$ cat src/rtl/image_mem_arbiter.sv
// rtl/image_mem_arbiter.sv - image RAM arbiter between a CPU port and a display prefetch FIFO.
module image_mem_arbiter #(
  parameter int ADDR_W       = 19,
  parameter int DATA_W       = 8,
  parameter int FIFO_DEPTH   = 8,
  parameter int LOW_WATER    = 2,
  parameter int FRAME_PIXELS = 307200,
  parameter int MAX_CONSEC   = 4
) (
  input  logic              clk,
  input  logic              reset,
  input  logic              cpu_req,
  input  logic              cpu_we,
  input  logic [ADDR_W-1:0] cpu_adr,
  input  logic [DATA_W-1:0] cpu_wdata,
  output logic              cpu_ack,
  output logic [DATA_W-1:0] cpu_rdata,
  input  logic              disp_frame_start,
  input  logic              disp_pop,
  output logic              disp_valid,
  output logic [DATA_W-1:0] disp_pixel,
  output logic [ADDR_W-1:0] ram_adr,
  output logic [DATA_W-1:0] ram_wdata,
  output logic              ram_wren,
  input  logic [DATA_W-1:0] ram_q
);

  localparam int PTR_W  = $clog2(FIFO_DEPTH);
  localparam int CNT_W  = PTR_W + 1;
  localparam int LVL_W  = CNT_W + 1;
  localparam int CONS_W = $clog2(MAX_CONSEC + 1);
  localparam int SCAN_W = ADDR_W + 1;

  localparam logic [LVL_W-1:0]  LOW_LVL   = LVL_W'(LOW_WATER);
  localparam logic [LVL_W-1:0]  FULL_LVL  = LVL_W'(FIFO_DEPTH);
  localparam logic [SCAN_W-1:0] FRAME_LIM = SCAN_W'(FRAME_PIXELS);
  localparam logic [CONS_W-1:0] CONS_LIM  = CONS_W'(MAX_CONSEC);

  typedef enum logic [2:0] {IDLE, CPU_WR, CPU_RD, CPU_CAP, DISP_RD, DISP_CAP} state_t;

  state_t              state, state_nxt;
  logic [DATA_W-1:0]   fifo_mem [FIFO_DEPTH];
  logic [PTR_W-1:0]    wr_ptr, rd_ptr;
  logic [CNT_W-1:0]    fifo_count;
  logic [SCAN_W-1:0]   scan_adr;
  logic [CONS_W-1:0]   consec;
  logic [DATA_W-1:0]   rdata_q;
  logic                drop;
  logic                inflight, scan_more, urgent, room;
  logic                grant_cpu, grant_disp, push, pop;
  logic [LVL_W-1:0]    level;

  assign inflight  = (state == DISP_RD) || (state == DISP_CAP);
  assign level     = {1'b0, fifo_count} + {{CNT_W{1'b0}}, inflight};
  assign scan_more = scan_adr < FRAME_LIM;
  // A frame restart in IDLE blocks display grants so scan_adr has a single writer that edge.
  assign urgent    = (level <= LOW_LVL) && scan_more && (consec < CONS_LIM) && !disp_frame_start;
  assign room      = (level < FULL_LVL) && scan_more && !disp_frame_start;

  assign push       = (state == DISP_CAP) && !disp_frame_start && !drop;
  assign pop        = disp_pop && disp_valid && !disp_frame_start;
  assign disp_valid = (fifo_count != '0);
  assign disp_pixel = disp_valid ? fifo_mem[rd_ptr] : '0;
  assign cpu_rdata  = (state == CPU_CAP) ? ram_q : rdata_q;

  always_comb begin
    state_nxt  = state;
    grant_cpu  = 1'b0;
    grant_disp = 1'b0;
    case (state)
      IDLE: begin
        if (urgent) begin
          grant_disp = 1'b1;
          state_nxt  = DISP_RD;
        end else if (cpu_req) begin
          grant_cpu = 1'b1;
          state_nxt = cpu_we ? CPU_WR : CPU_RD;
        end else if (room) begin
          grant_disp = 1'b1;
          state_nxt  = DISP_RD;
        end
      end
      CPU_WR:   state_nxt = IDLE;
      CPU_RD:   state_nxt = CPU_CAP;
      CPU_CAP:  state_nxt = IDLE;
      DISP_RD:  state_nxt = DISP_CAP;
      DISP_CAP: state_nxt = IDLE;
      default:  state_nxt = IDLE;
    endcase
  end

  always_ff @(posedge clk or negedge reset) begin
    if (!reset) begin
      state      <= IDLE;
      cpu_ack    <= 1'b0;
      ram_wren   <= 1'b0;
      ram_adr    <= '0;
      ram_wdata  <= '0;
      rdata_q    <= '0;
      scan_adr   <= '0;
      consec     <= '0;
      drop       <= 1'b0;
      wr_ptr     <= '0;
      rd_ptr     <= '0;
      fifo_count <= '0;
    end else begin
      state    <= state_nxt;
      cpu_ack  <= (state_nxt == CPU_WR) || (state_nxt == CPU_CAP);
      ram_wren <= (state_nxt == CPU_WR);

      if (grant_cpu) begin
        ram_adr <= cpu_adr;
        if (cpu_we) ram_wdata <= cpu_wdata;
      end
      if (grant_disp) begin
        ram_adr  <= scan_adr[ADDR_W-1:0];
        scan_adr <= scan_adr + 1'b1;
      end
      if (disp_frame_start) scan_adr <= '0;

      if (state == IDLE) begin
        if (grant_cpu || !cpu_req) consec <= '0;
        else if (grant_disp)       consec <= consec + 1'b1;
      end

      if (state == CPU_CAP) rdata_q <= ram_q;

      // A read issued before a frame restart belongs to the old frame; drop its capture too.
      if (disp_frame_start && state == DISP_RD) drop <= 1'b1;
      else if (state == DISP_CAP)               drop <= 1'b0;

      if (disp_frame_start) begin
        wr_ptr     <= '0;
        rd_ptr     <= '0;
        fifo_count <= '0;
      end else begin
        if (push) wr_ptr <= wr_ptr + 1'b1;
        if (pop)  rd_ptr <= rd_ptr + 1'b1;
        case ({push, pop})
          2'b10:   fifo_count <= fifo_count + 1'b1;
          2'b01:   fifo_count <= fifo_count - 1'b1;
          default: fifo_count <= fifo_count;
        endcase
      end
    end
  end

  always_ff @(posedge clk) begin
    if (push) fifo_mem[wr_ptr] <= ram_q;
  end

endmodule

$ cat config.mk
export PLATFORM = asap7
export DESIGN_NAME = image_mem_arbiter
export DESIGN_NICKNAME = d
export VERILOG_FILES = /design/src/rtl/image_mem_arbiter.sv
export SDC_FILE = /design/constraint.sdc
export NUM_CORES = 1
export LEC_CHECK = 0
export BUFFER_PORTS_ARGS = -buffer_cell BUFx3_ASAP7_75t_R
export CAP_MARGIN = 20
export CORE_MARGIN = 1
export CORE_UTILIZATION = 59
export CORNER = TC
export DETAILED_ROUTE_END_ITERATION = 16
export PLACE_DENSITY = 0.82
export REMOVE_ABC_BUFFERS = 1
export SLEW_MARGIN = 25
export SYNTH_ARGS = -nofsm -noshare
export SYNTH_HDL_FRONTEND = slang
export SYNTH_SLANG_ARGS = --single-unit
$ cat constraint.sdc
# times in ps, capacitances in fF
create_clock -name clk -period 480 [get_ports clk]
set_clock_uncertainty 20 [all_clocks]
set_input_delay 24 -clock clk [delete_from_list [all_inputs] [get_ports clk]]
set_output_delay 24 -clock clk [all_outputs]
set_load 1 [all_outputs]
After elaboration in Yosys (flattened, before gate mapping)

Memories as Yosys holds them, arrays and structs flattened.
Cells that the tools add are included.

Bits in registers: 74
Memory bits (writable): 64
Input bits: 41
Output and inout bits: 46
Logic and storage cells: 89
Memories: 1

Memory list:

| memory   | words | bits a word | rd ports | clocked after Yosys merged registers in | write ports | line | text |
|---|---|---|---|---|---|---|---|
| fifo_mem | 8     | 8           | 1        | 0                                       | 1           | 42   | `logic [DATA_W-1:0] fifo_mem [FIFO_DEPTH];` |

Add/sub/neg operators: 7
Magnitude comparators: 4
Equal/unequal tests: 8
Muxes and demuxes: 30
Reductions and logical operators: 27

Operators by type and width:

| operator              | number |
|---|---|
| $mux 20               | 2 |
| $mux 19               | 2 |
| $mux 3                | 9 |
| $add 20x1->20 const B | 1 |
| $lt 20x19->1 const B  | 1 |
| $mux 8                | 2 |
| $reduce_bool 2->1     | 6 |
| $mux 1                | 11 |
| $logic_and 1x1->1     | 10 |
| $add 3x1->3 const B   | 3 |
| $eq 3x2->1 const B    | 3 |
| $pmux 3 s3            | 1 |
| $pmux 4 s2            | 1 |
| $eq 3x3->1 const B    | 2 |
| $add 4x1->5           | 1 |
| $le 5x2->1 const B    | 1 |
| $lt 5x4->1 const B    | 1 |
| $add 4x1->4 const B   | 1 |
| $mux 4                | 1 |
| $reduce_and 2->1      | 2 |
| $reduce_bool 4->1     | 1 |
| $sub 4x1->4 const B   | 1 |
| $eq 3x1->1 const B    | 1 |
| $logic_not 1->1       | 3 |
| 7 further kinds       | 9 |

Longest topological paths before layout

Gate-level depths: netlist (run 1).

Depth in word-level cells: 12
Depth in mapped cells: 9
Depth with buffers taken out: 9

Worst setup path after synthesis (run 1)

OpenSTA, ideal clock, no wires.

Path type: reg-to-reg
Start point: register state[1]
End point: memory fifo_mem[3][6]
Setup time: 17.8 ps
Arrival: 311.8 ps
Data required time: 442.2 ps
Slack: 130.4 ps
Cell stages (with the launch flop): 9
Path buffers: 2
Period minus slack after synthesis: 349.6 ps
Cells stage by stage: DFFASRHQNx1 INVx2 OR4x1 OR2x2 OR4x1 BUFx3 BUFx3 NAND2x1 OA21x2

Cells in the longest elaborated chain, start to end: 5

Ends and longest elaborated chain:

| what                            | line | text |
|---|---|---|
| start, declared                 | 41   | `state_t state, state_nxt;` |
| start signal, assigned          | 107  | `state <= state_nxt;` |
| $eq 3x3->1                      | 60   | `assign push = (state == DISP_CAP) && !disp_frame_start && !drop;` |
| $logic_and 1x1->1 (2 in series) | 60   |  |
| $mux 1                          | 149  | `if (push) fifo_mem[wr_ptr] <= ram_q;` |
| $mux 1 (implied by the code)    | 149  |  |
| end, declared                   | 42   |  |

No other way between the ends.

Worst setup path in the final report (run 1)

Start point: register rd_ptr[0]
End point: output port disp_pixel[5]

Cells in the longest elaborated chain, start to end: 2

Ends and longest elaborated chain:

| what                   | line | text |
|---|---|---|
| start, declared        | 43   | `logic [PTR_W-1:0] wr_ptr, rd_ptr;` |
| start signal, assigned | 138  | `if (pop) rd_ptr <= rd_ptr + 1'b1;` |
| $mem_v2 8x8            | -    |  |
| $mux 8                 | 63   | `assign disp_pixel = disp_valid ? fifo_mem[rd_ptr] : '0;` |
| end, declared          | 21   | `output logic [DATA_W-1:0] disp_pixel,` |

No other way between the ends.

==> impl_metrics.csv, run 1 <==
group,metric,value,unit
timing,timing.setup.tns,0,ps
floorplanning,core_area,163,sq um
layout,nNetsFinal,1043,
critical_path,endpoint,"disp_pixel[5]",
clocking,root_buffer,"BUFx4",
clocking,cts_hold_buf,150,
layout,post-route-util,76.4,%
timing,rsz0062_at_grt,"no",
critical_path,critPathLaunchType,"flop",
drt,wl_per_cell,1.84,um
timing,finalMaxSlewViolations,0,
floorplanning,dieArea,222,sq um
yosys,ys_ff_latch,138,
clocking,tritoncts,"done",
timing,worst_pin_slew,159,ps
drt,wl_m3,1040,um
drt,route.detailed.drc,0,
yosys,ys_seq_area_share,47.6,%
floorplanning,die_h,14.9,um
clocking,cts_buffers,17,
layout,final_layout_size_suffix_gt1_share,39.3,%
critical_path,rr_worst_depth,10,
timing,fmax,2170,MHz
clocking,clkTransAtPathRegs,16,ps
yosys,synthesis.area,98.2,sq um
drt,top_layer_used,"M5",
critical_path,cp.arrival,416,ps
drt,drt_pass1_iterations,4,
drt,postRouteAntennaNets,0,
clocking,cts_setup_buffers,0,
power_and_ir_drop,pwr_density_cell,10800,mW/mm^2
power_and_ir_drop,p_leak,0.101,uW
power_and_ir_drop,ir_drop,0.00418,V
power_and_ir_drop,finalPower,1350,uW
drt,wl_m4,209,um
timing,layout_min_cycle_time,460,ps
critical_path,required,436,ps
critical_path,crit_path_start,"rd_ptr[0]",
yosys,async_reset_ff_share,53.6,%
global_routing,grt_pass1_wl,3330,um
yosys,synthesis.instances,719,
clocking,htree_levels,4,
clocking,clockBufferDepth,2,
global_routing,grt.overflow.total,0,
floorplanning,ioPinCount,87,
clocking,cts_sinks,138,
yosys,ys.flop_type,"DFFASRHQNx1",
status,run_status,"complete, no violations",
drt,drt_iter0_markers,240,
critical_path,crit_path_end_kind,"primary output",
placement,io_buffers,86,
yosys,avgSynthCellArea,0.137,sq um
timing,relSlewSlack,50.2,%
floorplanning,num_rows,47,
drt,routed_via_density,6.88,
drt,m2_length,723,um
global_routing,grt_usage,11.3,%
drt,num_vias,7623,
yosys,ys_types,37,
timing,whs,3.19,ps
timing,setup-violations-final,0,
critical_path,critical_path_class,"flop to primary output",
timing,hold_viol,0,
floorplanning,die_w,14.9,um
layout,final_cell_mix,"152 x BUFx2, 90 x BUFx3, 86 x INVx1",
yosys,ys_warn_count,1,
layout,insertedDiodeCount,0,
floorplanning,start_util,60.2,%
clocking,clock_latency,85,ps
global_routing,grt_start_max_net_pins,75,
layout,num-fill-cells,720,
placement,dp_hpwl,1280,um
critical_path,path_max_fanout,48,
critical_path,r2r_end,"fifo_count[2]",
job,drv_cap,0,
critical_path,reg2reg_slack,39,ps
placement,routabilityCongestion,0.545,
drt,routed_wirelength,2040,um
critical_path,reg2reg_from,"fifo_count[3]",
min_path,hold_path.class,"input pin to flop",
layout,synthToLayoutAreaGrowth,26.9,%
timing,fin_crit_sh,95.9,%
layout,final_common_cell,"BUFx2",
global_routing,first_global_vias,7113,
cell usage after synthesis (all sizes together) (12+ instances only):
library cell | number | share of area, %
NOR2 | 59 | 5.4
OA21 | 46 | 4.8
NAND2 | 84 | 7.5
OR3 | 34 | 3.0
OA211 | 41 | 4.9
AND3 | 26 | 2.3
DFFASRHQN | 74 | 29
INV | 87 | 3.9
AO21 | 65 | 5.8
DFFHQN | 64 | 19
AND2 | 12 | 1.1
BUF | 52 | 4.2
cell families (layout without fill, tap and decap cells):
kind of cell / Yosys count / count (layout) / share of synthesized area, %
adders and majority gates: 1 / 1 / 0.208
xor gates and xnor gates: 10 / 10 / 1.63
buffers and inverters: 139 / 361 / 8.08
and+or+nand+nor: 245 / 245 / 22.7
DFF: 138 / 138 / 47.6
other: 1 / 74 / 0.0445
AOI/OAI and AO/OA: 185 / 185 / 19.8
through the flow:
| step | instance area (sq um) | cells | worst slack (ps) |
|---|---|---|---|
| 6_report | 125 | 1108 | 19.6 |
| 5_1_grt | 125 | 1108 | 8.84 |
| 4_1_cts | 125 | 1107 | 37.4 |
| 3_5_place_dp | 108 | 925 | 65.1 |
| 3_3_place_gp | 108 | 925 | 76.8 |
| 2_1_floorplan | 97.3 | 740 | 33.8 |
power by group:
group / switching (uW) / internal [uW] / total (uW) / leakage [uW]
combinational: 226 / 291 / 516 / 0.0671
sequential: 61.3 / 418 / 479 / 0.0257
clock: 139 / 211 / 351 / 0.00784
registers in the layout, indices dropped and copies added, names as in the netlist, 3 cells and up:
| register | cells |
|---|---|
| ram_adr | 19 |
| scan_adr | 20 |
| state | 3 |
| fifo_mem | 64 |
| consec | 3 |
| ram_wdata | 8 |
| wr_ptr | 3 |
| rd_ptr | 3 |
| fifo_count | 4 |
| rdata_q | 8 |
area by class of cell:
class                           count  area (sq um)  share of cell area (%)
Multi-Input combinational cell    441          43.5                    34.9
Tie cell                           74          3.24                    2.60
Inverter                           87          3.82                    3.06
Clock buffer                       23          4.71                    3.78
Tap cell                           94          2.74                    2.20
Timing Repair Buffer              242          19.2                    15.4
Clock inverter                      9         0.714                   0.573
Sequential cell                   138          46.7                    37.5
routing by layer:
layer	track usage (%)	vias up
M2	25.5	4096
M1	-	2893
M4	2.86	81
M3	23.5	553
M6	0	0
M7	0	-
M5	3.52	0
how the worst min path moves through the flow:
| stage | startpoint | end | slack [ps] | depth (start not counted) |
|---|---|---|---|---|
| after detailed placement | cpu_wdata[7] | ram_wdata[7] | 27 | 2 |
| final | ram_q[1] | fifo_mem[2][1] | 3 | 5 |
| after global placement | cpu_wdata[5] | ram_wdata[5] | 28 | 2 |
| after CTS | cpu_req | ram_wren | 0.05 | 4 |
| after floorplan | reset | consec[0] | -17 | 0 |
| after global routing | ram_q[1] | fifo_mem[2][1] | 1 | 5 |
worst max-delay path, stage by stage, from the launching register on:
cell         delay (ps)
DFFASRHQNx1         120
BUFx10               59
NAND2x1              15
OA211x2              40
OR3x1                29
AND3x1               20
BUFx3                20
No activity file was read; power rests on OpenSTA's default activity.
==> run 2, diff against run 1 <==
Settings changed: GPL_TIMING_DRIVEN from default to 0.
==> run 2 against run 1 <==
Effect of this change: critical path depth grew 1; first-iteration DRC count down 39%; cell count rose by 0.27%; sequential share of layout area shrank 0.30 points; sequential power barely moved; clock-buffer cell count grew 2; die area unchanged; worst hold slack better by 0.62 ps; highest routed layer unchanged.
==> impl_metrics.csv, run 2 (synthesized netlist as in run 1, its figures left out) <==
group,metric,value,unit
drt,drt_iter0_markers,146,
floorplanning,die_w,14.9,um
placement,dp_cells,926,
min_path,hold_path.class,"input pin to flop",
global_routing,grt.overflow.total,0,
floorplanning,core_area,163,sq um
timing,whs,3.80,ps
timing,finalMaxSlewViolations,0,
power_and_ir_drop,finalPower,1380,uW
drt,route.detailed.drc,0,
timing,worst_pin_slew,210,ps
power_and_ir_drop,p_leak,0.103,uW
clocking,tritoncts,"done",
drt,num_vias,7584,
drt,wl_per_cell,1.84,um
drt,routed_via_density,6.83,
status,run_status,"complete, no violations",
layout,final_cell_mix,"152 x BUFx2, 86 x BUFx3, 85 x INVx1",
global_routing,grt_start_max_net_pins,75,
critical_path,reg2reg_slack,13,ps
clocking,cts_buffers,17,
power_and_ir_drop,ir_drop,0.00386,V
timing,setup-violations-final,0,
timing,hold_viol,0,
power_and_ir_drop,pwr_density_cell,11000,mW/mm^2
placement,dp_hpwl,1280,um
timing,rsz0062_at_grt,"no",
layout,num-fill-cells,706,
clocking,clockBufferDepth,2,
clocking,htree_levels,4,
layout,insertedDiodeCount,0,
drt,postRouteAntennaNets,0,
layout,final_common_cell,"BUFx2",
critical_path,cp.arrival,523,ps
global_routing,grt_pass1_wl,3330,um
critical_path,required,537,ps
clocking,clkTransAtPathRegs,14,ps
layout,final_layout_size_suffix_gt1_share,39.5,%
floorplanning,ioPinCount,87,
drt,m2_length,696,um
layout,reg.largest.list,"fifo_mem x64, scan_adr x20, ram_adr x19",
drt,wl_m3,1090,um
drt,routed_wirelength,2040,um
floorplanning,start_util,60.2,%
clocking,cts_sinks,138,
job,drv_cap,0,
drt,drt_pass1_iterations,4,
global_routing,first_global_vias,7243,
timing,layout_min_cycle_time,467,ps
layout,largest_reg_flops,64,
clocking,clock_latency,85,ps
floorplanning,dieArea,222,sq um
layout,regMostFlops,"fifo_mem",
floorplanning,die_h,14.9,um
floorplanning,num_rows,47,
critical_path,path_max_fanout,22,
timing,relSlewSlack,34.3,%
clocking,root_buffer,"BUFx4",
critical_path,critPathLaunchType,"flop",
timing,fmax,2140,MHz
critical_path,crit_path_end_kind,"flop",
layout,synthToLayoutAreaGrowth,27.9,%
placement,routabilityCongestion,0.543,
drt,wl_m4,189,um
timing,fin_crit_sh,97.3,%
layout,final_cells,1111,
placement,io_buffers,86,
critical_path,critical_path_class,"flop to flop",
global_routing,grt_usage,11.4,%
layout,nNetsFinal,1046,
run 2: what timing repair did:
| action | CTS | global route |
|---|---|---|
| hold buffers | 151 | 1 |
| endpoints found under the setup margin | 1 | 1 |
| endpoints found under the hold margin | 191 | 1 |
| setup buffers | 0 | 1 |
run 2: worst paths after layout:
kind                                startpoint              to  cells past startpoint
worst min register to register  fifo_mem[7][5]  fifo_mem[7][5]                      2
worst max-delay path             fifo_count[1]      ram_adr[6]                      7
worst min-delay path                    cpu_we        ram_wren                      5
min in group asynchronous                reset      ram_adr[2]                      7
max in group asynchronous                reset      rdata_q[4]                      7
worst max register to register   fifo_count[1]      ram_adr[6]                      7
run 2: per-layer routing:
| layer | part of all wire, % | vias up | global-route usage, % |
|---|---|---|---|
| M1 | - | 2900 | - |
| M2 | 34 | 4103 | 24.1 |
| M3 | 53 | 508 | 24.7 |
| M4 | 9.3 | 73 | 3.00 |
| M5 | 3.2 | 0 | 3.49 |
| M6 | 0 | 0 | 0 |
| M7 | 0 | - | 0 |
run 2: critical path, stage by stage (launching register included):
cell	delay (ps)
DFFASRHQNx1	95
OR3x1	43
AO33x2	40
OR3x2	56
NAND2x1	108
NOR2x1	31
AO221x1	37
BUFx2	20
run 2: cell type report:
| type | instances | area [sq um] | area share [%] |
|---|---|---|---|
| flip-flops and latches | 138 | 46.7 | 37.2 |
| multi-input cells | 441 | 43.5 | 34.6 |
| repair buffers | 245 | 19.7 | 15.7 |
| clock buffers | 25 | 5.31 | 4.22 |
| inverters | 87 | 3.83 | 3.05 |
| tie cells | 74 | 3.24 | 2.58 |
| well taps | 94 | 2.74 | 2.18 |
| clock inverters | 7 | 0.569 | 0.453 |
run 2: report_power, final:
part | internal, uW | switching [uW]
sequential | 418 | 58.3
clock | 236 | 140
combinational | 299 | 231
run 2: stage by stage:
step / TNS (ps) / instance area, sq um / utilization (%) / worst slack, ps
2_1_floorplan: 0 / 97.3 / - / 33.8
3_3_place_gp: -35.3 / 108 / 65.9 / -28.8
3_5_place_dp: -19.9 / 108 / 66.5 / -13.0
4_1_cts: 0 / 125 / 76.9 / 21.7
5_1_grt: 0 / 126 / 77.0 / 3.44
6_report: 0 / 126 / 77.0 / 13.2
==> run 3, diff against run 2 <==
Settings changed: CORE_UTILIZATION 59 to 53, PLACE_DENSITY 0.82 to 0.74.
==> run 3 against run 2 <==
Effect of this change: maximum frequency down 0.38%; non-clock buffer count down 3; wire length up 0.54%; combinational power down 0.8%; first-iteration DRC count up 47%; global-route usage down 0.85 points; sequential power about the same; flip-flop and latch count unchanged.
==> impl_metrics.csv, run 3 (synthesized netlist as in run 1, its figures left out) <==
group,metric,value,unit
status,run_status,"complete, no violations",
power_and_ir_drop,p_switching,437,uW
critical_path,critPathLaunchType,"flop",
critical_path,cp.arrival,525,ps
global_routing,grt_start_max_net_pins,75,
layout,final_common_cell,"BUFx2",
critical_path,reg2reg_slack,11,ps
floorplanning,die_h,15.6,um
global_routing,grt_usage,10.5,%
layout,final_layout_size_suffix_gt1_share,39.3,%
timing,layout_min_cycle_time,469,ps
global_routing,first_global_vias,7192,
power_and_ir_drop,p_leak,0.103,uW
placement,pre_cts_ws,-18.0,ps
drt,route.detailed.drc,0,
timing,hold_viol,0,
clocking,cts_buffers,17,
placement,routabilityCongestion,0.569,
floorplanning,dieArea,244,sq um
layout,final_cell_mix,"149 x BUFx2, 86 x INVx1, 86 x BUFx3",
layout,nNetsFinal,1043,
layout,synthToLayoutAreaGrowth,28.5,%
critical_path,reg2reg_from,"fifo_count[1]",
layout,reg.largest.list,"fifo_mem x64, scan_adr x20, ram_adr x19",
timing,fin_crit_sh,97.6,%
critical_path,critical_path_class,"flop to flop",
floorplanning,ioPinCount,87,
clocking,htree_levels,4,
timing,worst_slack,11.4,ps
power_and_ir_drop,p_int,980,uW
power_and_ir_drop,combPwrFrac,37.1,%
timing,finalMaxSlewViolations,0,
power_and_ir_drop,p_seq_share,33.7,%
clocking,tritoncts,"done",
timing,worst_pin_slew,199,ps
timing,fmax,2130,MHz
job,drv_cap,0,
floorplanning,die_w,15.6,um
global_routing,grt.overflow.total,0,
drt,drt_pass1_iterations,4,
floorplanning,num_rows,50,
power_and_ir_drop,pwr_density_cell,11200,mW/mm^2
timing,setup-violations-final,0,
critical_path,rr_worst_depth,7,
placement,io_buffers,86,
power_and_ir_drop,p_clk_share,29.2,%
floorplanning,start_util,53.7,%
layout,regMostFlops,"fifo_mem",
clocking,cts_sinks,138,
layout,insertedDiodeCount,0,
drt,routed_via_density,6.88,
clocking,clock_latency,84,ps
clocking,root_buffer,"BUFx4",
power_and_ir_drop,sw_frac_of_total,30.8,%
drt,postRouteAntennaNets,0,
drt,wl_per_cell,1.84,um
power_and_ir_drop,ir_drop,0.00357,V
timing,rsz0062_at_grt,"no",
clocking,clkTransAtPathRegs,16,ps
layout,largest_reg_flops,64,
placement,dp_cells,931,
critical_path,crit_path_end_kind,"flop",
critical_path,r2r_end,"ram_adr[6]",
min_path,hold_path.class,"input pin to async pin",
layout,post-route-util,69.0,%
critical_path,required,536,ps
drt,routed_wirelength,2050,um
layout,final_cells,1114,
global_routing,grt_pass1_wl,3370,um
floorplanning,core_area,183,sq um
timing,relSlewSlack,37.8,%
critical_path,path_max_fanout,22,
clocking,clockBufferDepth,2,
drt,drt_iter0_markers,215,
placement,dp_hpwl,1280,um
drt,num_vias,7668,
==> run 3: repair_timing <==
action	4_1_cts	5_1_grt
hold buffers	150	0
setup buffers	1	0
endpoints found under the setup margin	3	1
gates cloned	0	0
endpoints found under the hold margin	191	0
==> run 3: worst max path at each step <==
stage,to,start,slack (ps),cells after the start
after global placement,disp_pixel[0],rd_ptr[0],-32,5
after global routing,ram_adr[6],fifo_count[1],4,7
after detailed placement,scan_adr[12],disp_frame_start,-18,7
after floorplan,disp_pixel[0],rd_ptr[0],34,4
after CTS,ram_adr[6],fifo_count[1],17,7
final,ram_adr[6],fifo_count[1],11,7
==> run 3: final cells by class <==
type,count,area (sq um)
Sequential cell,138,46.7
Tap cell,100,2.92
Clock buffer,23,5.76
Timing Repair Buffer,242,19.4
Tie cell,74,3.24
Multi-Input combinational cell,441,43.6
Fill cell,855,56.8
Inverter,87,3.82
Clock inverter,9,0.773
==> run 3: stage by stage <==
| stage | setup TNS [ps] | cell area, sq um | total power, uW | hold WS (ps) |
|---|---|---|---|---|
| after CTS | 0 | 126 | 1410 | 0.495 |
| after global routing | 0 | 126 | 1460 | 1.33 |
| final | 0 | 126 | 1420 | 1.80 |
| after floorplan | 0 | 97.3 | 804 | -17.2 |
| after detailed placement | -54.8 | 108 | 957 | 27.5 |
| after global placement | -41.0 | 108 | 940 | 27.9 |
==> run 3: critical path, stage by stage, from the launching register on <==
cell and delay, ps:
DFFASRHQNx1 96, OR3x1 44, AO33x2 40, OA211x2 40
NOR2x1 73, NOR2x2 71, AO221x1 47, BUFx2 22
==> run 3: power groups by stage <==
stage / logic [uW] / registers [uW] / clock network [uW]
final: 526 / 477 / 413
after detailed placement: 472 / 485 / 0
after global placement: 439 / 500 / 0
after floorplan: 312 / 493 / 0
after CTS: 522 / 477 / 415
after global routing: 551 / 481 / 426
==> run 3: routing by layer <==
layer / GRT usage (%) / share of wire [%] / wire, um / vias to the layer above
M1: - / - / - / 2893
M2: 23.1 / 36 / 731 / 4181
M3: 22.2 / 52 / 1070 / 512
M4: 2.82 / 9.3 / 190 / 78
M5: 3.26 / 3.2 / 66 / 2
M6: 0 / 0 / 0 / 2
M7: 0 / 0 / 0 / -
